### src/rtl/trail_blitter_if.sv
// ---------------------------------------------------------------------------
// trail_blitter_if
// Memory-side bus of the trail blitter: a read port into the trail sprite ROM
// (one-cycle read latency) and a write port into the frame buffer.
//   rom_addr  : sprite ROM word address      (blitter -> ROM)
//   rom_data  : sprite ROM read data         (ROM -> blitter)
//   fb_addr   : frame-buffer word address    (blitter -> frame buffer)
//   fb_data   : frame-buffer write data      (blitter -> frame buffer)
//   fb_we     : frame-buffer write enable    (blitter -> frame buffer)
// The master modport is the blitter side; the slave modport is the memory side.
// ---------------------------------------------------------------------------
interface trail_blitter_if #(
    parameter int ADDR_W = 20,
    parameter int ROM_AW = 7
);
    logic [ROM_AW-1:0] rom_addr;
    logic [15:0]       rom_data;
    logic [ADDR_W-1:0] fb_addr;
    logic [15:0]       fb_data;
    logic              fb_we;

    modport master (
        output rom_addr,
        output fb_addr,
        output fb_data,
        output fb_we,
        input  rom_data
    );

    modport slave (
        input  rom_addr,
        input  fb_addr,
        input  fb_data,
        input  fb_we,
        output rom_data
    );
endinterface

### src/rtl/trail_blitter.sv
// ---------------------------------------------------------------------------
// trail_blitter
// Watches the light-cycle positions of NUM_PLAYERS players and, whenever a
// player moves, copies a SPRITE_WORDS-word trail sprite (straight vertical,
// straight horizontal or corner) from the sprite ROM into the frame buffer at
// the player's grid position. One job per player can be queued; a newer move
// replaces a queued one and raises that player's sticky overrun flag.
//
// Ports
//   Clk, Reset   : clock, synchronous active-high reset
//   Game_State   : blitter runs only while this equals 3'b010
//   P_X, P_Y     : packed per-player grid coordinates, player 0 in the LSBs
//   P_dir        : packed per-player direction (00/01 vertical, 10/11 horiz.)
//   bus          : sprite ROM read port and frame-buffer write port
//   busy         : high whenever the sequencer is not idle
//   overrun      : sticky per-player "queued job was replaced" flags
// ---------------------------------------------------------------------------
module trail_blitter #(
    parameter int NUM_PLAYERS  = 2,
    parameter int COORD_W      = 8,
    parameter int SPRITE_WORDS = 16,
    parameter int ADDR_W       = 20,
    parameter int ROW_WORDS    = 1280,
    parameter int PIX_W        = 2,
    parameter int ORIGIN       = 0
) (
    input  logic                           Clk,
    input  logic                           Reset,
    input  logic [2:0]                     Game_State,
    input  logic [NUM_PLAYERS*COORD_W-1:0] P_X,
    input  logic [NUM_PLAYERS*COORD_W-1:0] P_Y,
    input  logic [NUM_PLAYERS*2-1:0]       P_dir,
    trail_blitter_if.master                bus,
    output logic                           busy,
    output logic [NUM_PLAYERS-1:0]         overrun
);

    localparam int ROM_AW = $clog2(NUM_PLAYERS*3*SPRITE_WORDS);
    localparam int CNT_W  = (SPRITE_WORDS > 1) ? $clog2(SPRITE_WORDS) : 1;
    localparam int PTR_W  = (NUM_PLAYERS > 1) ? $clog2(NUM_PLAYERS) : 1;
    localparam logic [2:0] GS_PLAY = 3'b010;

    typedef enum logic [2:0] {
        S_IDLE = 3'd0,
        S_ARB  = 3'd1,
        S_LOAD = 3'd2,
        S_COPY = 3'd3,
        S_DONE = 3'd4
    } state_t;

    state_t state_q, state_d;

    logic active;
    assign active = (Game_State == GS_PLAY);

    // primed_q is set when the previous cycle was active; the first active
    // cycle only loads the "old" position registers.
    logic primed_q, primed_d;

    logic [NUM_PLAYERS*COORD_W-1:0] old_x_q, old_x_d;
    logic [NUM_PLAYERS*COORD_W-1:0] old_y_q, old_y_d;
    logic [NUM_PLAYERS*2-1:0]       old_dir_q, old_dir_d;

    // Per-player queued job
    logic [NUM_PLAYERS-1:0]              pend_q, pend_d;
    logic [NUM_PLAYERS-1:0][1:0]         pkind_q, pkind_d;
    logic [NUM_PLAYERS-1:0][COORD_W-1:0] px_q, px_d;
    logic [NUM_PLAYERS-1:0][COORD_W-1:0] py_q, py_d;
    logic [NUM_PLAYERS-1:0]              ovr_q, ovr_d;

    // Job being copied
    logic [PTR_W-1:0]  sel_q, sel_d;
    logic [ADDR_W-1:0] base_q, base_d;
    logic [ROM_AW-1:0] spr_q, spr_d;
    logic [CNT_W-1:0]  cnt_q, cnt_d;
    logic [PTR_W-1:0]  rr_q, rr_d;

    // Output hold registers: the bus keeps its last address/data when idle
    logic [ADDR_W-1:0] fb_addr_q, fb_addr_d;
    logic [15:0]       fb_data_q, fb_data_d;
    logic [ROM_AW-1:0] rom_addr_q, rom_addr_d;

    // Per-player move detection and classification
    logic [NUM_PLAYERS-1:0][COORD_W-1:0] cur_x, cur_y, prev_x, prev_y;
    logic [NUM_PLAYERS-1:0][1:0]         cur_dir, prev_dir;
    logic [NUM_PLAYERS-1:0]              move;
    logic [NUM_PLAYERS-1:0][1:0]         kind_new;

    genvar gi;
    generate
        for (gi = 0; gi < NUM_PLAYERS; gi++) begin : g_player
            assign cur_x[gi]    = P_X[gi*COORD_W +: COORD_W];
            assign cur_y[gi]    = P_Y[gi*COORD_W +: COORD_W];
            assign cur_dir[gi]  = P_dir[gi*2 +: 2];
            assign prev_x[gi]   = old_x_q[gi*COORD_W +: COORD_W];
            assign prev_y[gi]   = old_y_q[gi*COORD_W +: COORD_W];
            assign prev_dir[gi] = old_dir_q[gi*2 +: 2];

            assign move[gi] = active && primed_q &&
                              ((cur_x[gi] != prev_x[gi]) || (cur_y[gi] != prev_y[gi]));

            // 2 = corner, 1 = vertical, 0 = horizontal
            assign kind_new[gi] = (cur_dir[gi] != prev_dir[gi]) ? 2'd2 :
                                  (cur_dir[gi][1] == 1'b0)      ? 2'd1 : 2'd0;
        end
    endgenerate

    // Round-robin arbiter: first pending player at or after rr_q
    logic             arb_found;
    logic [PTR_W-1:0] arb_sel;
    int               idx;

    always_comb begin
        arb_found = 1'b0;
        arb_sel   = '0;
        idx       = 0;
        for (int k = 0; k < NUM_PLAYERS; k++) begin
            idx = int'(rr_q) + k;
            if (idx >= NUM_PLAYERS) begin
                idx = idx - NUM_PLAYERS;
            end
            if (!arb_found && pend_q[PTR_W'(idx)]) begin
                arb_found = 1'b1;
                arb_sel   = PTR_W'(idx);
            end
        end
    end

    logic [NUM_PLAYERS-1:0] take;

    always_comb begin
        take = '0;
        if (state_q == S_ARB && arb_found) begin
            take[arb_sel] = 1'b1;
        end
    end

    // Frame-buffer and sprite base addresses for the job being selected
    logic [ADDR_W-1:0] sel_x_w, sel_y_w, base_calc;
    logic [ROM_AW-1:0] spr_calc;

    always_comb begin
        sel_x_w   = ADDR_W'(px_q[arb_sel]);
        sel_y_w   = ADDR_W'(py_q[arb_sel]);
        base_calc = (sel_x_w + ADDR_W'(ORIGIN)) * ADDR_W'(PIX_W)
                  + (sel_y_w + ADDR_W'(ORIGIN)) * ADDR_W'(ROW_WORDS);
        spr_calc  = ROM_AW'((int'(arb_sel) * 3 + int'(pkind_q[arb_sel])) * SPRITE_WORDS);
    end

    logic cnt_last;
    assign cnt_last = (cnt_q == CNT_W'(SPRITE_WORDS - 1));

    // ---------------- FSM: state register ----------------
    always_ff @(posedge Clk) begin
        if (Reset) begin
            state_q <= S_IDLE;
        end else begin
            state_q <= state_d;
        end
    end

    // ---------------- FSM: next state ----------------
    always_comb begin
        state_d = state_q;
        case (state_q)
            S_IDLE:  if (|pend_q) state_d = S_ARB;
            S_ARB:   state_d = arb_found ? S_LOAD : S_IDLE;
            S_LOAD:  state_d = S_COPY;
            S_COPY:  if (cnt_last) state_d = S_DONE;
            S_DONE:  state_d = S_IDLE;
            default: state_d = S_IDLE;
        endcase
        // Leaving play aborts whatever is in flight
        if (!active) begin
            state_d = S_IDLE;
        end
    end

    // ---------------- FSM: outputs ----------------
    always_comb begin
        busy         = (state_q != S_IDLE);
        overrun      = ovr_q;
        bus.fb_we    = (state_q == S_COPY);
        bus.fb_addr  = fb_addr_q;
        bus.fb_data  = fb_data_q;
        bus.rom_addr = rom_addr_q;
        case (state_q)
            S_LOAD: begin
                bus.rom_addr = spr_q;
            end
            S_COPY: begin
                bus.fb_addr  = base_q + ADDR_W'(cnt_q);
                bus.fb_data  = bus.rom_data;
                // Prefetch the next word so it arrives with the next write
                bus.rom_addr = spr_q + ROM_AW'(cnt_q) + ROM_AW'(1);
            end
            default: ;
        endcase
    end

    // ---------------- Datapath next state ----------------
    always_comb begin
        primed_d   = active;
        old_x_d    = active ? P_X   : old_x_q;
        old_y_d    = active ? P_Y   : old_y_q;
        old_dir_d  = active ? P_dir : old_dir_q;

        pend_d     = pend_q;
        pkind_d    = pkind_q;
        px_d       = px_q;
        py_d       = py_q;
        ovr_d      = ovr_q;

        sel_d      = sel_q;
        base_d     = base_q;
        spr_d      = spr_q;
        cnt_d      = cnt_q;
        rr_d       = rr_q;

        fb_addr_d  = bus.fb_addr;
        fb_data_d  = bus.fb_data;
        rom_addr_d = bus.rom_addr;

        for (int p = 0; p < NUM_PLAYERS; p++) begin
            if (!active) begin
                pend_d[p] = 1'b0;
            end else if (move[p]) begin
                // A move arriving while the same player is being taken in ARB
                // re-queues with the new data and does not count as overrun.
                if (pend_q[p] && !take[p]) begin
                    ovr_d[p] = 1'b1;
                end
                pend_d[p]  = 1'b1;
                pkind_d[p] = kind_new[p];
                px_d[p]    = cur_x[p];
                py_d[p]    = cur_y[p];
            end else if (take[p]) begin
                pend_d[p] = 1'b0;
            end
        end

        if (state_q == S_ARB && arb_found) begin
            sel_d  = arb_sel;
            base_d = base_calc;
            spr_d  = spr_calc;
        end

        if (state_q == S_LOAD) begin
            cnt_d = '0;
        end else if (state_q == S_COPY) begin
            cnt_d = cnt_q + CNT_W'(1);
        end

        if (state_q == S_DONE) begin
            if (int'(sel_q) == NUM_PLAYERS - 1) begin
                rr_d = '0;
            end else begin
                rr_d = sel_q + PTR_W'(1);
            end
        end
    end

    // ---------------- Datapath registers ----------------
    always_ff @(posedge Clk) begin
        if (Reset) begin
            primed_q   <= 1'b0;
            old_x_q    <= '0;
            old_y_q    <= '0;
            old_dir_q  <= '0;
            pend_q     <= '0;
            pkind_q    <= '0;
            px_q       <= '0;
            py_q       <= '0;
            ovr_q      <= '0;
            sel_q      <= '0;
            base_q     <= '0;
            spr_q      <= '0;
            cnt_q      <= '0;
            rr_q       <= '0;
            fb_addr_q  <= '0;
            fb_data_q  <= '0;
            rom_addr_q <= '0;
        end else begin
            primed_q   <= primed_d;
            old_x_q    <= old_x_d;
            old_y_q    <= old_y_d;
            old_dir_q  <= old_dir_d;
            pend_q     <= pend_d;
            pkind_q    <= pkind_d;
            px_q       <= px_d;
            py_q       <= py_d;
            ovr_q      <= ovr_d;
            sel_q      <= sel_d;
            base_q     <= base_d;
            spr_q      <= spr_d;
            cnt_q      <= cnt_d;
            rr_q       <= rr_d;
            fb_addr_q  <= fb_addr_d;
            fb_data_q  <= fb_data_d;
            rom_addr_q <= rom_addr_d;
        end
    end

endmodule
### src/flat_wrapper.sv
// flat-port wrapper written by rule: the top's interface ports become plain ports
module trail_blitter_flat 
#(
    parameter int NUM_PLAYERS  = 2,
    parameter int COORD_W      = 8,
    parameter int SPRITE_WORDS = 16,
    parameter int ADDR_W       = 20,
    parameter int ROW_WORDS    = 1280,
    parameter int PIX_W        = 2,
    parameter int ORIGIN       = 0
)
  (Clk, Reset, Game_State, P_X, P_Y, P_dir, busy, overrun, bus_rom_addr, bus_fb_addr, bus_fb_data, bus_fb_we, bus_rom_data);
  trail_blitter_if #(.ADDR_W(ADDR_W)) bus_i ();
  input  logic Clk;
  input  logic Reset;
  input  logic [2:0] Game_State;
  input  logic [NUM_PLAYERS*COORD_W-1:0] P_X;
  input  logic [NUM_PLAYERS*COORD_W-1:0] P_Y;
  input  logic [NUM_PLAYERS*2-1:0] P_dir;
  output logic busy;
  output logic [NUM_PLAYERS-1:0] overrun;
  output wire logic [$bits(bus_i.rom_addr)-1:0] bus_rom_addr;
  output wire logic [$bits(bus_i.fb_addr)-1:0] bus_fb_addr;
  output wire logic [$bits(bus_i.fb_data)-1:0] bus_fb_data;
  output wire logic [$bits(bus_i.fb_we)-1:0] bus_fb_we;
  input wire logic [$bits(bus_i.rom_data)-1:0] bus_rom_data;
  assign bus_rom_addr = bus_i.rom_addr;
  assign bus_fb_addr = bus_i.fb_addr;
  assign bus_fb_data = bus_i.fb_data;
  assign bus_fb_we = bus_i.fb_we;
  assign bus_i.rom_data = bus_rom_data;
  trail_blitter #(.NUM_PLAYERS(NUM_PLAYERS), .COORD_W(COORD_W), .SPRITE_WORDS(SPRITE_WORDS), .ADDR_W(ADDR_W), .ROW_WORDS(ROW_WORDS), .PIX_W(PIX_W), .ORIGIN(ORIGIN)) u_core (.Clk(Clk), .Reset(Reset), .Game_State(Game_State), .P_X(P_X), .P_Y(P_Y), .P_dir(P_dir), .bus(bus_i), .busy(busy), .overrun(overrun));
endmodule
### config.mk
export PLATFORM = ihp-sg13g2
export DESIGN_NAME = trail_blitter_flat
export DESIGN_NICKNAME = d
export VERILOG_FILES = /design/src/rtl/trail_blitter_if.sv /design/src/rtl/trail_blitter.sv /design/src/flat_wrapper.sv
export SDC_FILE = /design/constraint.sdc
export NUM_CORES = 1
export LEC_CHECK = 0
export BUFFER_PORTS_ARGS = -buffer_cell sg13g2_buf_4
export CAP_MARGIN = 20
export CORE_MARGIN = 30
export CORE_UTILIZATION = 63
export CTS_CLUSTER_DIAMETER = 50
export DETAILED_ROUTE_END_ITERATION = 6
export GPL_ROUTABILITY_DRIVEN = 0
export GPL_TIMING_DRIVEN = 0
export PLACE_DENSITY = 0.87
export SETUP_SLACK_MARGIN = 0.3
export SLEW_MARGIN = 20
export SYNTH_ARGS = -nofsm -noshare
export SYNTH_HDL_FRONTEND = slang
export SYNTH_SLANG_ARGS = --single-unit
### constraint.sdc
create_clock -name Clk -period 4.2 [get_ports Clk]
set_clock_uncertainty 0.15 [all_clocks]
set_input_delay 0.84 -clock Clk [delete_from_list [all_inputs] [get_ports Clk]]
set_output_delay 0.84 -clock Clk [all_outputs]
set_load 0.03 [all_outputs]
### ihp-sg13g2_excerpts/config.mk
# Some lines of ihp-sg13g2/config.mk
# The design's config.mk overrides what is set with ?=.
export DONT_USE_CELLS += \
sg13g2_lgcp_1 \
sg13g2_sighold \
sg13g2_slgcp_1 \
sg13g2_dfrbp_2
export IO_PLACER_V ?= Metal2
export IO_PLACER_H ?= Metal3
export MIN_ROUTING_LAYER    ?= Metal2
export MAX_ROUTING_LAYER    ?= Metal5
### ihp-sg13g2_excerpts/tech.lef
# Some lines of ihp-sg13g2/lef/sg13g2_tech.lef
LAYER Metal2
  TYPE ROUTING ;
  DIRECTION VERTICAL ;
  PITCH 0.48 ;
  WIDTH 0.20 ;
END Metal2
LAYER Metal3
  TYPE ROUTING ;
  DIRECTION HORIZONTAL ;
  PITCH 0.42 ;
  WIDTH 0.20 ;
END Metal3
LAYER Metal4
  TYPE ROUTING ;
  DIRECTION VERTICAL ;
  PITCH 0.48 ;
  WIDTH 0.20 ;
END Metal4
LAYER Metal5
  TYPE ROUTING ;
  DIRECTION HORIZONTAL ;
  PITCH 0.42 ;
  WIDTH 0.20 ;
END Metal5
# Some lines of ihp-sg13g2/lef/sg13g2_stdcell.lef
SITE CoreSite
  CLASS CORE ;
  SIZE 0.48 BY 3.78 ;
END CoreSite
### ihp-sg13g2_excerpts/setRC.tcl
# Some lines of ihp-sg13g2/setRC.tcl
# kohm/um and pF/um, for estimates until the routed wires are extracted.
set_layer_rc -layer Metal2 -resistance 2.53519E-03 -capacitance 1.69121E-04
set_layer_rc -layer Metal3 -resistance 1.54329E-03 -capacitance 1.82832E-04
set_layer_rc -layer Metal4 -resistance 6.31424E-04 -capacitance 1.66454E-04
set_layer_rc -layer Metal5 -resistance 6.84051E-04 -capacitance 8.57431E-05
set_wire_rc -signal -resistance 2.07259E-03 -capacitance 1.73072E-04
set_wire_rc -clock -resistance 2.48603E-03 -capacitance 1.44812E-04
### ihp-sg13g2_excerpts/cells.lib
/* Excerpt of the cell library that the flow read, with its values unchanged. It holds, for a
   selection of cell families, the type with the most instances after synthesis (run 1). It also
   covers part of the worst setup path after synthesis (run 1). Some of that path's arcs have their
   delay table, in full. The other tables are samples, cut to their first index points. Other cells,
   attributes and tables are omitted. */
/* ihp-sg13g2/lib/sg13g2_stdcell_typ_1p20V_25C.lib */
library (sg13g2_stdcell_typ_1p20V_25C) {
  delay_model : table_lookup;
  capacitive_load_unit (1,pf);
  leakage_power_unit : "1pW";
  time_unit : "1ns";
  voltage_unit : "1V";
  nom_temperature : 25;
  nom_voltage : 1.2;
  operating_conditions (sg13g2_stdcell_typ_1p20V_25C) {
    process : 1;
    temperature : 25;
    voltage : 1.2;
  }
  lu_table_template (TIMING_DELAY_7x7ds1) {
    variable_1 : input_net_transition;
    variable_2 : total_output_net_capacitance;
  }
  power_lut_template (passive_POWER_7x1ds1) {
    variable_1 : input_transition_time;
  }
  cell (sg13g2_a21oi_1) {
    area : 9.072;
    cell_leakage_power : 114.477;
    pin (Y) {
      direction : "output";
      function : "!((A1*A2)+B1)";
    }
    pin (A1) {
      direction : "input";
      capacitance : 0.00301392;
      rise_capacitance : 0.00298592;
      fall_capacitance : 0.00304192;
    }
    pin (A2) {
      direction : "input";
      capacitance : 0.00304949;
      rise_capacitance : 0.00309582;
      fall_capacitance : 0.00300316;
    }
    pin (B1) {
      direction : "input";
      capacitance : 0.00287829;
      rise_capacitance : 0.0029488;
      fall_capacitance : 0.00280779;
    }
  }
  cell (sg13g2_and4_1) {
    area : 14.5152;
    pin (X) {
      direction : "output";
      function : "(A*B*C*D)";
      timing () {
        related_pin : "D";
        timing_sense : positive_unate;
        timing_type : combinational;
        cell_rise (TIMING_DELAY_7x7ds1) {
          index_1 ("0.0186, 0.0966, 0.174, 0.3294, 0.6408, 1.263, 2.5074");
          index_2 ("0.001, 0.0234, 0.039, 0.0648, 0.108, 0.18, 0.3");
          values ( \
            "0.139669, 0.222515, 0.268042, 0.340424, 0.460277, 0.659686, 0.992166", \
            "0.167619, 0.250848, 0.296248, 0.368772, 0.488779, 0.688332, 1.02136", \
            "0.188147, 0.272422, 0.317811, 0.390374, 0.51056, 0.710065, 1.04319", \
            "0.219707, 0.306693, 0.352879, 0.425586, 0.545731, 0.74549, 1.07782", \
            "0.266848, 0.358678, 0.406037, 0.478739, 0.599117, 0.799065, 1.13135", \
            "0.328531, 0.433812, 0.482444, 0.556144, 0.67682, 0.876498, 1.209", \
            "0.406744, 0.535035, 0.590055, 0.667628, 0.790693, 0.991839, 1.32368" \
          );
        }
      }
    }
    pin (A) {
      direction : "input";
      capacitance : 0.00236977;
      rise_capacitance : 0.0023564;
      fall_capacitance : 0.00238314;
    }
    pin (B) {
      direction : "input";
      capacitance : 0.00249579;
      rise_capacitance : 0.00253026;
      fall_capacitance : 0.00246131;
    }
    pin (C) {
      direction : "input";
      capacitance : 0.00249119;
      rise_capacitance : 0.00253497;
      fall_capacitance : 0.00244741;
    }
    pin (D) {
      direction : "input";
      capacitance : 0.00249915;
      rise_capacitance : 0.00255237;
      fall_capacitance : 0.00244592;
    }
  }
  cell (sg13g2_buf_2) {
    area : 9.072;
    pin (X) {
      direction : "output";
      function : "A";
      timing () {
        related_pin : "A";
        timing_sense : positive_unate;
        timing_type : combinational;
        cell_rise (TIMING_DELAY_7x7ds1) {
          index_1 ("0.0186, 0.0966, 0.174, 0.3294, 0.6408, 1.263, 2.5074");
          index_2 ("0.001, 0.0468, 0.078, 0.1296, 0.216, 0.36, 0.6");
          values ( \
            "0.0560683, 0.126202, 0.169967, 0.241918, 0.362315, 0.562233, 0.895548", \
            "0.0935084, 0.164723, 0.20844, 0.280341, 0.400506, 0.601202, 0.934418", \
            "0.117733, 0.190429, 0.234213, 0.306203, 0.42641, 0.626761, 0.960431", \
            "0.152792, 0.229717, 0.272788, 0.344359, 0.46425, 0.664215, 0.997503", \
            "0.200937, 0.287749, 0.330368, 0.401223, 0.520785, 0.719891, 1.05289", \
            "0.26609, 0.368462, 0.411913, 0.48229, 0.601108, 0.800279, 1.13212", \
            "0.354724, 0.48041, 0.528316, 0.600564, 0.719995, 0.917843, 1.24889" \
          );
        }
      }
    }
    pin (A) {
      direction : "input";
      capacitance : 0.00261926;
      rise_capacitance : 0.002663;
      fall_capacitance : 0.00257552;
    }
  }
  cell (sg13g2_dfrbpq_1) {
    area : 48.9888;
    cell_leakage_power : 510.516;
    pin (Q) {
      direction : "output";
      function : "IQ";
    }
    pin (CLK) {
      direction : "input";
      capacitance : 0.00276968;
      rise_capacitance : 0.00296935;
      fall_capacitance : 0.00253673;
      internal_power () {
        rise_power (passive_POWER_7x1ds1) {
          index_1 ("0.0186, 0.0966");
          values ( \
            "0.0110468, 0.0106605" \
          );
        }
      }
    }
    pin (D) {
      direction : "input";
      capacitance : 0.00141962;
      rise_capacitance : 0.00140953;
      fall_capacitance : 0.00142972;
    }
    pin (RESET_B) {
      direction : "input";
      capacitance : 0.00508666;
      rise_capacitance : 0.00509659;
      fall_capacitance : 0.00507838;
    }
    ff (IQ,IQN) {
      clear : "RESET_B'";
      clocked_on : "CLK";
      next_state : "D";
    }
  }
  cell (sg13g2_nand2_1) {
    area : 7.2576;
    cell_leakage_power : 81.2456;
    pin (Y) {
      direction : "output";
      function : "!(A*B)";
    }
    pin (A) {
      direction : "input";
      capacitance : 0.00288593;
      rise_capacitance : 0.00292764;
      fall_capacitance : 0.00284422;
    }
    pin (B) {
      direction : "input";
      capacitance : 0.00297812;
      rise_capacitance : 0.00309603;
      fall_capacitance : 0.0028602;
    }
  }
  cell (sg13g2_o21ai_1) {
    area : 9.072;
    pin (Y) {
      direction : "output";
      function : "!((A1+A2)*B1)";
      timing () {
        related_pin : "A2";
        timing_sense : negative_unate;
        timing_type : combinational;
        cell_rise (TIMING_DELAY_7x7ds1) {
          index_1 ("0.0186, 0.0966, 0.174, 0.3294, 0.6408, 1.263, 2.5074");
          index_2 ("0.001, 0.0234, 0.039, 0.0648, 0.108, 0.18, 0.3");
          values ( \
            "0.0584838, 0.216364, 0.323736, 0.501108, 0.797254, 1.29094, 2.11355", \
            "0.0878974, 0.251992, 0.359716, 0.537206, 0.834034, 1.32767, 2.1505", \
            "0.108542, 0.286795, 0.394957, 0.572486, 0.869307, 1.3633, 2.186", \
            "0.138326, 0.351492, 0.466028, 0.646014, 0.942668, 1.43697, 2.25916", \
            "0.182284, 0.454787, 0.590403, 0.787454, 1.09313, 1.58775, 2.4096", \
            "0.246029, 0.602823, 0.773941, 1.01491, 1.36082, 1.8818, 2.7062", \
            "0.341258, 0.812032, 1.03885, 1.34698, 1.78162, 2.39048, 3.28783" \
          );
        }
      }
    }
    pin (A1) {
      direction : "input";
      capacitance : 0.00337155;
      rise_capacitance : 0.00346418;
      fall_capacitance : 0.00327892;
    }
    pin (A2) {
      direction : "input";
      capacitance : 0.0033406;
      rise_capacitance : 0.00352754;
      fall_capacitance : 0.00315366;
    }
    pin (B1) {
      direction : "input";
      capacitance : 0.00320963;
      rise_capacitance : 0.00329962;
      fall_capacitance : 0.00311964;
    }
  }
}
[The excerpt's cells in the synthesized netlist (run 1)]
Instances and area
  dfrbpq_1: number 150, area of all instances 7348.3 µm²
  nand2_1: number 147, area of all instances 1066.9 µm²
  a21oi_1: number 82, area of all instances 743.9 µm²
  o21ai_1: number 39, area of all instances 353.8 µm²
  buf_2: number 14, area of all instances 127.0 µm²
  and4_1: number 3, area of all instances 43.5 µm²
  other types (33): number 469, area of all instances 5370.4 µm²
  all cells: number 904, area of all instances 15053.8 µm²

[Cell delays on the worst setup path before layout (run 1)]
OpenSTA, ideal clock, no wires.
Launch
  kind: register to output
  launch clock arrival: 0.0000 ns
Arcs
  dfrbpq_1: timing arc CLK -> Q, edge in and out rise -> rise, slew at the input 0.0000 ns, fanout 1, output load 0.0173 pF, arc delay 0.1948 ns
  buf_16: timing arc A -> X, edge in and out rise -> rise, slew at the input 0.0798 ns, fanout 8, output load 0.0283 pF, arc delay 0.0910 ns
  a22oi_1: timing arc A2 -> Y, edge in and out rise -> fall, slew at the input 0.0239 ns, fanout 2, output load 0.0060 pF, arc delay 0.0717 ns
  o21ai_1: timing arc A2 -> Y, edge in and out fall -> rise, slew at the input 0.0683 ns, fanout 2, output load 0.0057 pF, arc delay 0.1114 ns
  and2_1: timing arc B -> X, edge in and out rise -> rise, slew at the input 0.0987 ns, fanout 1, output load 0.0027 pF, arc delay 0.1075 ns
  buf_2: timing arc A -> X, edge in and out rise -> rise, slew at the input 0.0269 ns, fanout 4, output load 0.0139 pF, arc delay 0.0798 ns
  and4_1: timing arc D -> X, edge in and out rise -> rise, slew at the input 0.0402 ns, fanout 3, output load 0.0111 pF, arc delay 0.1850 ns
  nand2_1: timing arc B -> Y, edge in and out rise -> fall, slew at the input 0.0701 ns, fanout 1, output load 0.0050 pF, arc delay 0.0696 ns
  xor2_1: timing arc B -> X, edge in and out fall -> fall, slew at the input 0.0495 ns, fanout 1, output load 0.0030 pF, arc delay 0.0988 ns
  a21oi_1: timing arc A2 -> Y, edge in and out fall -> rise, slew at the input 0.0443 ns, fanout 2, output load 0.0326 pF, arc delay 0.2506 ns
End of the path
  arrival: 1.2604 ns
  required time: 3.2100 ns
  path slack: 1.9496 ns

==> metrics.cfg, run 1 <==
[critical_path]
r2r-start = u_core.rr_q$_SDFFE_PP0P_
cp-end-kind = output pin
crit_start = u_core.state_q[2]$_SDFFE_PP0P_
crit_path_start_kind = flip-flop
crit_required_ns = 3.21
critPathSlowestCell = buf_1
worstPathCellList = buf_1 > nor2b_1 > buf_2 > nand2_1 > buf_2 > buf_1 > inv_2 > buf_2 > buf_1 > nand2_1 > o21ai_1 > inv_1 > buf_4
crit_type = reg2out
cp_max_fo = 8
cp.arrival_ns = 2.07
critical-path-max-stage-delay_ns = 0.23

[sta]
setup_violations = 0
drv_slew = 0
relSlewSlack_pct = 88.04
finalCritPeriodShare_pct = 72.97
rsz0062_at_grt = no
final_hold_viol_count = 0
tightest_slew_ns = 0.2999
period_minus_slack_ns = 3.065
drv_fanout = 1
finalSetupTns_ns = 0
fmax_ghz = 0.3263

[floorplanning]
pin_count = 104
die_y_um = 214.6
die-area_um2 = 46040
initial_utilization_pct = 64.62
rows = 40
die_w_um = 214.6
core_um2 = 23300
taps = 0

[clock_network]
cts.path.max_buffers = 3
htreeDepth = 5
cts_hold_buf = 0
root_buffer = buf_8
cts_inserted_buffers = 49
cts_resized = 0
cts_sinks = 150
clk_pin_slew_ns = 0.02
cts_tree = done
post-cts-setup-buffers = 0
clkLatencyLatePin_ns = 0.37

[global_route]
grt.total_usage_pct = 9.762
grt_pass1_vias = 7158
gr-usage-metal2_pct = 25.22
grt_pass1_wl_um = 50800
grt_max_degree = 17
overflow = 0
grtUsagemetal4_pct = 0.4024
top_usage_layer = Metal2
antenna_found_initial = 0
metal3_usage_pct = 14.61

[synth]
synthFlopType = dfrbpq_1
seq_area_frac_synth_pct = 48.81
synthCells = 904
yosys_warnings = 1
synth.cell_area_um2 = 15050
synth.area.mux_share_pct = 7.232
synthXorXnorAreaFrac_pct = 7.328
yosys.area_share.simple_pct = 21.74
synth_cell_types = 39
synth_comb_area_leader = simple AND/OR/NAND/NOR gates
synth_compound_area_share_pct = 8.990
avgSynthCellArea_um2 = 16.65
synth_seq_cells = 150

[power]
p_leak_nw = 389.9
ir_drop_mv = 2.120
powerDensity_nw_per_um2 = 189.8
power_mw = 3.708

[layout]
final_core_util_pct = 83.86
final_layout_size_suffix_gt1_share_pct = 15.27
diodes = 0
nets = 1313
area_growth_pct = 29.78
final_area_um2 = 19540
fin_cells = 1264
fill_cells = 859

[placement]
placedCellCount = 1205
io_buffer_count = 102
dp_hpwl_um = 25960
placed_area_um2 = 17980

[status]
status = complete, but fails checks
violations = max-fanout violations

[worst_hold_path]
hold_path.class = reg2reg
hp-start = u_core.old_y_q[15]$_SDFFE_PP0P_

[routing]
routed_wire_length_per_instance_um = 26.71
via_per_inst = 5.741
final_antenna_net_count = 0
initialDrtViolationCount = 482
post-route-drc-count = 0
drt_pass1_iterations = 5
wl_um = 33760
num_vias = 7257

[flow_run]
cap_violations = 0

[Yosys cell counts (19+ instances only)]
cell	count	area (um2)
nor2_1	63	457.2
dfrbpq_1	150	7348
nor3_1	21	190.5
xnor2_1	28	406.4
nand2_1	147	1067
nand3_1	19	172.4
xor2_1	48	696.7
a21oi_1	82	743.9
and2_1	82	743.9
o21ai_1	39	353.8
buf_1	46	333.8
mux2_1	60	1089
[stage by stage]
step	setup WS [ns]	hold slack, ns
floorplan	1.950	0.1233
global placement	1.834	0.1364
detailed placement	1.592	0.1437
CTS	1.129	0.1501
global route	0.9149	0.1677
finish	1.135	0.1537
[registers in the layout, summed over array words and instances, names as in the netlist]
register	cells
u_core.old_x_q	16
u_core.px_q	16
u_core.fb_addr_q	20
u_core.fb_data_q	16
u_core.base_q	18
u_core.old_y_q	16
u_core.state_q	3
u_core.rr_q	1
u_core.py_q	16
u_core.pkind_q	4
u_core.cnt_q	4
u_core.rom_addr_q	7
u_core.primed_q	1
u_core.sel_q	1
u_core.pend_q	2
u_core.overrun	2
u_core.old_dir_q	4
u_core.spr_q	3
[cell usage in the layout (no fill, tap or decap), types with 4 or more instances in the layout]
| cell type | n |
|---|---|
| dfrbpq_1 | 150 |
| tiehi | 150 |
| nand2_1 | 147 |
| buf_4 | 108 |
| buf_1 | 96 |
| and2_1 | 82 |
| a21oi_1 | 82 |
| nor2_1 | 63 |
| mux2_1 | 60 |
| xor2_1 | 48 |
| o21ai_1 | 39 |
| buf_8 | 38 |
| xnor2_1 | 28 |
| inv_1 | 23 |
| nor3_1 | 21 |
| buf_16 | 19 |
| nand3_1 | 19 |
| buf_2 | 14 |
| nor4_1 | 10 |
| nand2b_1 | 9 |
| nand4_1 | 9 |
| a22oi_1 | 7 |
| and3_1 | 7 |
| a21o_1 | 5 |
| or2_1 | 4 |
| a21oi_2 | 4 |
[path summary, 6_finish.rpt]
| path | slack (ns) | cells past startpoint | end |
|---|---|---|---|
| worst min register to register | 0.15 | 2 | u_core.old_y_q[15]$_SDFFE_PP0P_ |
| worst max-delay path | 1.14 | 13 | bus_fb_addr[15] |
| worst max register to register | 2.17 | 12 | u_core.base_q[7]$_SDFFE_PP0P_ |
| worst min-delay path | 0.15 | 2 | u_core.old_y_q[15]$_SDFFE_PP0P_ |
[critical path, delay by kind of cell, from the launching register on]
family | cells | cell delay [ns]
AO/OA/AOI/OAI | 1 | 0.10
buffers and inverters | 9 | 1.15
flip-flops | 1 | 0.17
AND/OR/NAND/NOR | 3 | 0.28
[area by class of cell]
class | instances | area, um2 | area share, %
Buffer | 74 | 802.0 | 4.105
Timing Repair Buffer | 152 | 1843 | 9.435
Clock inverter | 10 | 54.43 | 0.2786
Tie cell | 150 | 1089 | 5.572
Clock buffer | 49 | 1504 | 7.699
Multi-Input combinational cell | 665 | 6819 | 34.90
Inverter | 14 | 78.02 | 0.3993
Sequential cell | 150 | 7348 | 37.61
[report_power, final]
part / internal, mW / total, mW / switching, mW
Sequential: 1.95 / 1.96 / 0.00511
Clock: 1.14 / 1.63 / 0.498
Combinational: 0.0474 / 0.118 / 0.0703
Total: 3.13 / 3.71 / 0.574
[cell families after synthesis]
kind of cell              count (synthesis)
AOI/OAI and AO/OA                       141
xor gates and xnor gates                 76
buffers and inverters                    88
DFF                                     150
muxes                                    60
other                                     1
and+or+nand+nor                         388
[routing by layer]
layer   wire length, um  part of all wire, %  up-vias
Metal1                -                    -     3687
Metal2            17580                   52     3287
Metal3            14360                   43      283
Metal4             1822                  5.4        0
Metal5                0                    0        -
No activity file was read; power rests on OpenSTA's default activity.
==> run 2, diff against run 1 <==
- ABC_AREA: default -> 1
- CORE_UTILIZATION: 63 -> 58
- PLACE_DENSITY: 0.87 -> 0.82
- clock period: 4.2 -> 3 ns (I/O delays scaled with it)
==> metrics.cfg, run 2 <==
[routing]
routed-wl-metal4_um = 2638  ; was 1822 um
wl_um = 34740  ; was 33,760 um
num_vias = 7591  ; was 7,257
routed_wire_length_per_instance_um = 26.14  ; was 26.71 um
via_per_inst = 5.712  ; was 5.741
initialDrtViolationCount = 510  ; was 482
drt_pass1_iterations = 5  ; unchanged
final_antenna_net_count = 0  ; unchanged
post-route-drc-count = 0  ; unchanged
routed-wl-metal3_um = 13980  ; was 14,360 um
wl_metal2_um = 18080  ; was 17,580 um

[sta]
drv_slew = 0  ; unchanged
rsz0062_at_grt = yes  ; was no
post-route-worst-setup-slack_ns = -0.1320  ; was 1.135 ns
relSlewSlack_pct = 89.93  ; was 88.04%
fmax_ghz = 0.3193
period_minus_slack_ns = 3.132
drv_fanout = 1  ; unchanged
final_hold_viol_count = 0  ; unchanged
finalCritPeriodShare_pct = 104.4
setup_violations = 6  ; was 0
tightest_slew_ns = 0.2525  ; was 0.2999 ns

[layout]
largestRegisters = u_core.fb_addr_q x20, u_core.base_q x18  ; unchanged
final_area_um2 = 19080  ; was 19,540 um2
final_layout_size_suffix_gt1_share_pct = 15.88  ; was 15.27%
largest_reg_flops = 20  ; unchanged
area_growth_pct = 38.70  ; was 29.78%
mostFrequentLayoutCells = tiehi (150), buf_1 (145), dfrbpq_1 (144)  ; was dfrbpq_1 (150), tiehi (150), nand2_1 (147)
nets = 1378  ; was 1,313
regMostFlops = u_core.fb_addr_q  ; unchanged
layout_commonest_cell = tiehi
diodes = 0  ; unchanged

[global_route]
grt_max_degree = 17  ; unchanged
antenna_found_initial = 0  ; unchanged
overflow = 0  ; unchanged
grt.total_usage_pct = 9.757  ; was 9.762%
grt_pass1_vias = 7328  ; was 7,158
grt_pass1_wl_um = 50580  ; was 50,800 um

[power]
p_switching_mw = 0.8373  ; was 0.5737 mW
pwr-share-seq_pct = 52.6  ; was 52.8%
ir_drop_mv = 3.584  ; was 2.120 mV
p_clk_share_pct = 44.0  ; was 44.1%
powerDensity_nw_per_um2 = 274.7  ; was 189.8 nW/um2
p_int_mw = 4.403  ; was 3.134 mW
switching_share_pct = 15.98  ; was 15.47%
p_leak_nw = 421.5  ; was 389.9 nW
power_frac_comb_pct = 3.5  ; was 3.2%

[synth]
yosys_warnings = 1  ; unchanged
yosysMostFrequentCell = dfrbpq_1  ; unchanged
synth_seq_cells = 150  ; unchanged
synthCells = 895  ; was 904
synth_area_leader_cell = dfrbpq_1  ; unchanged
synth_cell_types = 28  ; was 39
avgSynthCellArea_um2 = 15.37  ; was 16.65 um2
synth.cell_area_um2 = 13760  ; was 15,050 um2
synth_common_cells = dfrbpq_1 (150), a21oi_1 (128), o21ai_1 (126), inv_1 (119), nand2_1 (94)  ; was dfrbpq_1 (150), nand2_1 (147), a21oi_1 (82), and2_1 (82), nor2_1 (63)
synthFlopType = dfrbpq_1  ; unchanged
seq_area_frac_synth_pct = 53.42  ; was 48.81%
synthTopCellsByArea = dfrbpq_1 (53%), a21oi_1 (8.4%), o21ai_1 (8.3%), nand2_1 (5.0%), inv_1 (4.7%)  ; was dfrbpq_1 (49%), mux2_1 (7.2%), nand2_1 (7.1%), a21oi_1 (4.9%), and2_1 (4.9%)
synth_top_area_share_pct = 53.42  ; was 48.81%

[floorplanning]
initial_utilization_pct = 59.23  ; was 64.62%
pin_count = 104  ; unchanged
die_w_um = 214.0  ; was 214.6 um
die-area_um2 = 45800  ; was 46,040 um2
taps = 0  ; unchanged
core_um2 = 23220  ; was 23,300 um2
die_y_um = 214.0  ; was 214.6 um
rows = 40  ; unchanged

[clock_network]
root_buffer = buf_8  ; unchanged
cts_tree = done  ; unchanged
htreeDepth = 5  ; unchanged
cts_sinks = 150  ; unchanged
cts.path.max_buffers = 3  ; unchanged
clkLatencyLatePin_ns = 0.37  ; about the same
cts_inserted_buffers = 49  ; unchanged
clk_pin_slew_ns = 0.03  ; was 0.02 ns

[flow_run]
cap_violations = 0  ; unchanged

[placement]
io_buffer_count = 102  ; unchanged
place_ws_ns = -0.01868  ; was 1.592 ns
placed_area_um2 = 16650  ; was 17,980 um2
dp_hpwl_um = 24150  ; was 25,960 um

[critical_path]
crit_type = reg2reg  ; was reg2out
critical-path-max-stage-delay_ns = 0.24  ; was 0.23 ns
critPathSlowestCell = nand4_1  ; was buf_1
cp.arrival_ns = 3.23  ; was 2.07 ns
crit_path_start_kind = flip-flop  ; unchanged
cp-end-kind = flip-flop  ; was output pin
cp_max_fo = 5  ; was 8
crit_required_ns = 3.10  ; was 3.21 ns
cp_common_cell = buf_1

[status]
violations = max-fanout violations, negative setup slack  ; was max-fanout violations
status = complete, but fails checks  ; unchanged

[worst_hold_path]
hold_path.class = reg2reg  ; unchanged

run 2: cell count changes after synthesis, sizes merged, moves of 5 or more:
cell and change:
xor2 -23, nor4 -7, a21oi +43, nor3 -17, and2 -71, inv +105, nand2b +19, nor2b +10
nand3 -5, o21ai +87, and3 -8, mux2 -53, nand2 -50, buf -25
run 2: path summary, 6_finish.rpt:
check                                      from                               to  slack, ns  cells after the start
setup reg to reg  u_core.base_q[1]$_SDFFE_PP0P_  u_core.fb_addr_q[19]$_SDFF_PP0_      -0.13                     28
hold / removal        u_core.sel_q$_SDFFE_PP0P_         u_core.rr_q$_SDFFE_PP0P_       0.13                      1
hold reg to reg       u_core.sel_q$_SDFFE_PP0P_         u_core.rr_q$_SDFFE_PP0P_       0.13                      1
setup / recovery  u_core.base_q[1]$_SDFFE_PP0P_  u_core.fb_addr_q[19]$_SDFF_PP0_      -0.13                     28
run 2: power groups by stage:
stage	Clock, mW	Combinational, mW	Sequential, mW
6_report	2.31	0.181	2.75
5_1_grt	2.41	0.198	2.75
4_1_cts	2.30	0.173	2.75
3_5_place_dp	0	0.171	2.78
3_3_place_gp	0	0.159	2.77
2_1_floorplan	0	0.0862	2.77
run 2: per-layer routing:
metal / up-vias / GRT usage [%] / share of wire (%)
Metal5: - / 0 / 0.14
Metal4: 6 / 0.5668 / 7.6
Metal3: 327 / 14.22 / 40
Metal2: 3495 / 25.53 / 52
Metal1: 3763 / - / -
run 2: layout make-up:
| class | instances | area (um2) |
|---|---|---|
| clock buffers | 49 | 1504 |
| fillers | 847 | 4144 |
| repair buffers | 226 | 2591 |
| flip-flops and latches | 150 | 7359 |
| clock inverters | 10 | 54.43 |
| tie cells | 150 | 1089 |
| plain buffers | 49 | 377.4 |
| multi-input cells | 576 | 5447 |
| inverters | 119 | 658.6 |
run 2: repair_timing:
action	CTS	global route
hold buffers	0	0
pin swaps	10	11
endpoints found under the setup margin	36	39
resized for setup	34	37
setup buffers	56	22
run 2: through the flow:
step	cells	hold slack, ns	util [%]	TNS [ns]	total power, mW
2_1_floorplan	1044	0.09800	-	0	2.859
3_3_place_gp	1146	0.1074	70.27	0	2.933
3_5_place_dp	1192	0.1299	71.70	-0.02196	2.947
4_1_cts	1307	0.1248	80.83	0	5.225
5_1_grt	1329	0.1462	82.16	-1.303	5.365
6_report	1329	0.1286	82.16	-0.4908	5.241
run 2: critical path, delay by kind of cell, from the launching register on:
family,cells,cell delay [ns]
flip-flops,1,0.19
buffers and inverters,17,1.20
AO/OA/AOI/OAI,2,0.23
AND/OR/NAND/NOR,9,1.21
run 2: kinds of logic (layout without fill, tap and decap cells):
logic type	count (synthesis)	count (layout)	share of synthesized area, %
AO/OA/AOI/OAI	268	268	17.99
XOR/XNOR	52	52	5.487
buffers and inverters	168	453	7.307
flip-flops	150	150	53.42
multiplexers	7	7	0.9233
other	1	150	0.05276
AND/OR/NAND/NOR	249	249	14.82
==> run 3, diff against run 2 <==
- ABC_AREA: 1 -> 0
- CORE_UTILIZATION: 58 -> 59
- PLACE_DENSITY: 0.82 -> 0.83
==> metrics.cfg, run 3 (synthesis gave the netlist of run 1 again) <==
[status]
status = complete, but fails checks  ; unchanged
violations = max-fanout violations  ; was max-fanout violations, negative setup slack

[worst_hold_path]
hp-start = u_core.sel_q$_SDFFE_PP0P_  ; unchanged
hold_path.class = reg2reg  ; unchanged

[floorplanning]
die_w_um = 219.7  ; was 214.0 um
taps = 0  ; unchanged
die_y_um = 219.7  ; was 214.0 um
initial_utilization_pct = 59.50  ; was 59.23%
pin_count = 104  ; unchanged
die-area_um2 = 48280  ; was 45,800 um2
core_um2 = 25300  ; was 23,220 um2
rows = 42  ; was 40

[sta]
whs_ns = 0.1511  ; was 0.1286 ns
tightest_slew_ns = 0.2948  ; was 0.2525 ns
fmax_ghz = 0.3945  ; was 0.3193 GHz
setup_violations = 0  ; was 6
rsz0062_at_grt = no  ; was yes
drv_slew = 0  ; unchanged
finalSetupTns_ns = 0  ; was -0.4908 ns
period_minus_slack_ns = 2.535  ; was 3.132 ns
final_hold_viol_count = 0  ; unchanged
finalCritPeriodShare_pct = 84.50  ; was 104.4%
relSlewSlack_pct = 88.24  ; was 89.93%
drv_fanout = 1  ; unchanged

[routing]
routed_wire_length_per_instance_um = 26.10  ; was 26.14 um
num_vias = 7152  ; was 7,591
post-route-drc-count = 0  ; unchanged
drt_pass1_iterations = 4  ; was 5
via_per_inst = 5.654  ; was 5.712
wl_um = 33020  ; was 34,740 um
final_antenna_net_count = 0  ; unchanged
initialDrtViolationCount = 388  ; was 510

[layout]
area_growth_pct = 30.07  ; was 38.70%
largestRegisters = u_core.fb_addr_q x20, u_core.base_q x18  ; unchanged
mostFrequentLayoutCells = dfrbpq_1 (150), tiehi (150), nand2_1 (147)  ; was tiehi (150), buf_1 (145), dfrbpq_1 (144)
largest_reg_flops = 20  ; unchanged
regMostFlops = u_core.fb_addr_q  ; unchanged
final_layout_size_suffix_gt1_share_pct = 15.73  ; was 15.88%
diodes = 0  ; unchanged
fin_cells = 1265  ; was 1,329
final_area_um2 = 19580  ; was 19,080 um2
nets = 1314  ; was 1,378

[global_route]
grt_pass1_vias = 7164  ; was 7,328
metal3_usage_pct = 13.93  ; was 14.22%
grtUsagemetal4_pct = 0.2264  ; was 0.5668%
grt.total_usage_pct = 9.103  ; was 9.757%
antenna_found_initial = 0  ; unchanged
gr-usage-metal2_pct = 23.23  ; was 25.53%
overflow = 0  ; unchanged
grt_max_degree = 17  ; unchanged
top_usage_layer = Metal2  ; unchanged
grt_pass1_wl_um = 49850  ; was 50,580 um

[clock_network]
root_buffer = buf_8  ; unchanged
cts_sinks = 150  ; unchanged
cts_hold_buf = 0  ; unchanged
cts.path.max_buffers = 3  ; unchanged
clk_pin_slew_ns = 0.03  ; about the same
cts_inserted_buffers = 49  ; unchanged
cts_tree = done  ; unchanged
htreeDepth = 5  ; unchanged
clkLatencyLatePin_ns = 0.37  ; about the same

[critical_path]
cp_max_fo = 8  ; was 5
cp.arrival_ns = 1.79  ; was 3.23 ns
crit_start = u_core.cnt_q[1]$_SDFFE_PP0P_  ; was u_core.base_q[1]$_SDFFE_PP0P_
r2r-start = u_core.rr_q$_SDFFE_PP0P_  ; was u_core.base_q[1]$_SDFFE_PP0P_
crit_required_ns = 2.25  ; was 3.10 ns
cp-end-kind = output pin  ; was flip-flop
crit_type = reg2out  ; was reg2reg
crit_path_start_kind = flip-flop  ; unchanged

[power]
powerDensity_nw_per_um2 = 265.4  ; was 274.7 nW/um2
p_clk_share_pct = 44.1  ; was 44.0%
ir_drop_mv = 9.510  ; was 3.584 mV
pwr-share-seq_pct = 52.7  ; was 52.6%
p_int_mw = 4.387  ; was 4.403 mW
switching_share_pct = 15.56  ; was 15.98%
p_switching_mw = 0.8082  ; was 0.8373 mW
p_leak_nw = 499.0  ; was 421.5 nW
power_frac_comb_pct = 3.2  ; was 3.5%

[placement]
placed_area_um2 = 17980  ; was 16,650 um2
dp_hpwl_um = 26220  ; was 24,150 um
placedCellCount = 1205  ; was 1,192
io_buffer_count = 102  ; unchanged

[flow_run]
cap_violations = 0  ; unchanged

[run 3: per-stage QoR]
step                power [mW]  util, %  worst slack (ns)
global route             5.308    77.40            0.3001
global placement         2.907    69.63            0.8489
floorplan                2.833        -            0.9896
detailed placement       2.919    71.06            0.6182
CTS                      5.195    77.24            0.3050
finish                   5.196    77.40            0.4649
[run 3: power groups by stage]
stage               clock network (mW)  logic (mW)  registers (mW)
detailed placement                   0       0.159            2.76
CTS                               2.30       0.159            2.74
floorplan                            0      0.0745            2.76
global route                      2.39       0.181            2.74
global placement                     0       0.147            2.76
finish                            2.29       0.164            2.74
[run 3: layer usage]
metal | share of wire [%] | routed length, um | vias up
Metal5 | 0.10 | 33 | -
Metal1 | - | - | 3691
Metal2 | 53 | 17610 | 3295
Metal4 | 3.5 | 1140 | 2
Metal3 | 43 | 14230 | 164
[run 3: what timing repair did]
item                       CTS  global route
setup endpoints to repair   16            32
pin swaps                    0             2
setup buffers                0             1
resized for setup            2             8
[run 3: worst paths after layout]
kind         cells after the start  slack (ns)                       endpoint
max                             10        0.46                bus_fb_addr[18]
min                              2        0.15      u_core.sel_q$_SDFFE_PP0P_
max reg2reg                     12        0.92  u_core.base_q[4]$_SDFFE_PP0P_
min reg2reg                      2        0.15      u_core.sel_q$_SDFFE_PP0P_
[run 3: area by class of cell]
cell class	count	area, um2
Inverter	14	78.02
Tie cell	150	1089
Fill cell	1078	5719
Buffer	74	807.4
Clock inverter	10	54.43
Clock buffer	49	1504
Multi-Input combinational cell	665	6819
Timing Repair Buffer	153	1882
Sequential cell	150	7348
[run 3: critical path, cell delays in order (launching register included)]
cell	delay [ns]
dfrbpq_1	0.21
buf_16	0.10
a22oi_1	0.08
o21ai_1	0.14
nand4_1	0.14
buf_4	0.12
nor3_2	0.11
and2_1	0.13
nand3_1	0.13
and3_2	0.14
buf_4	0.09
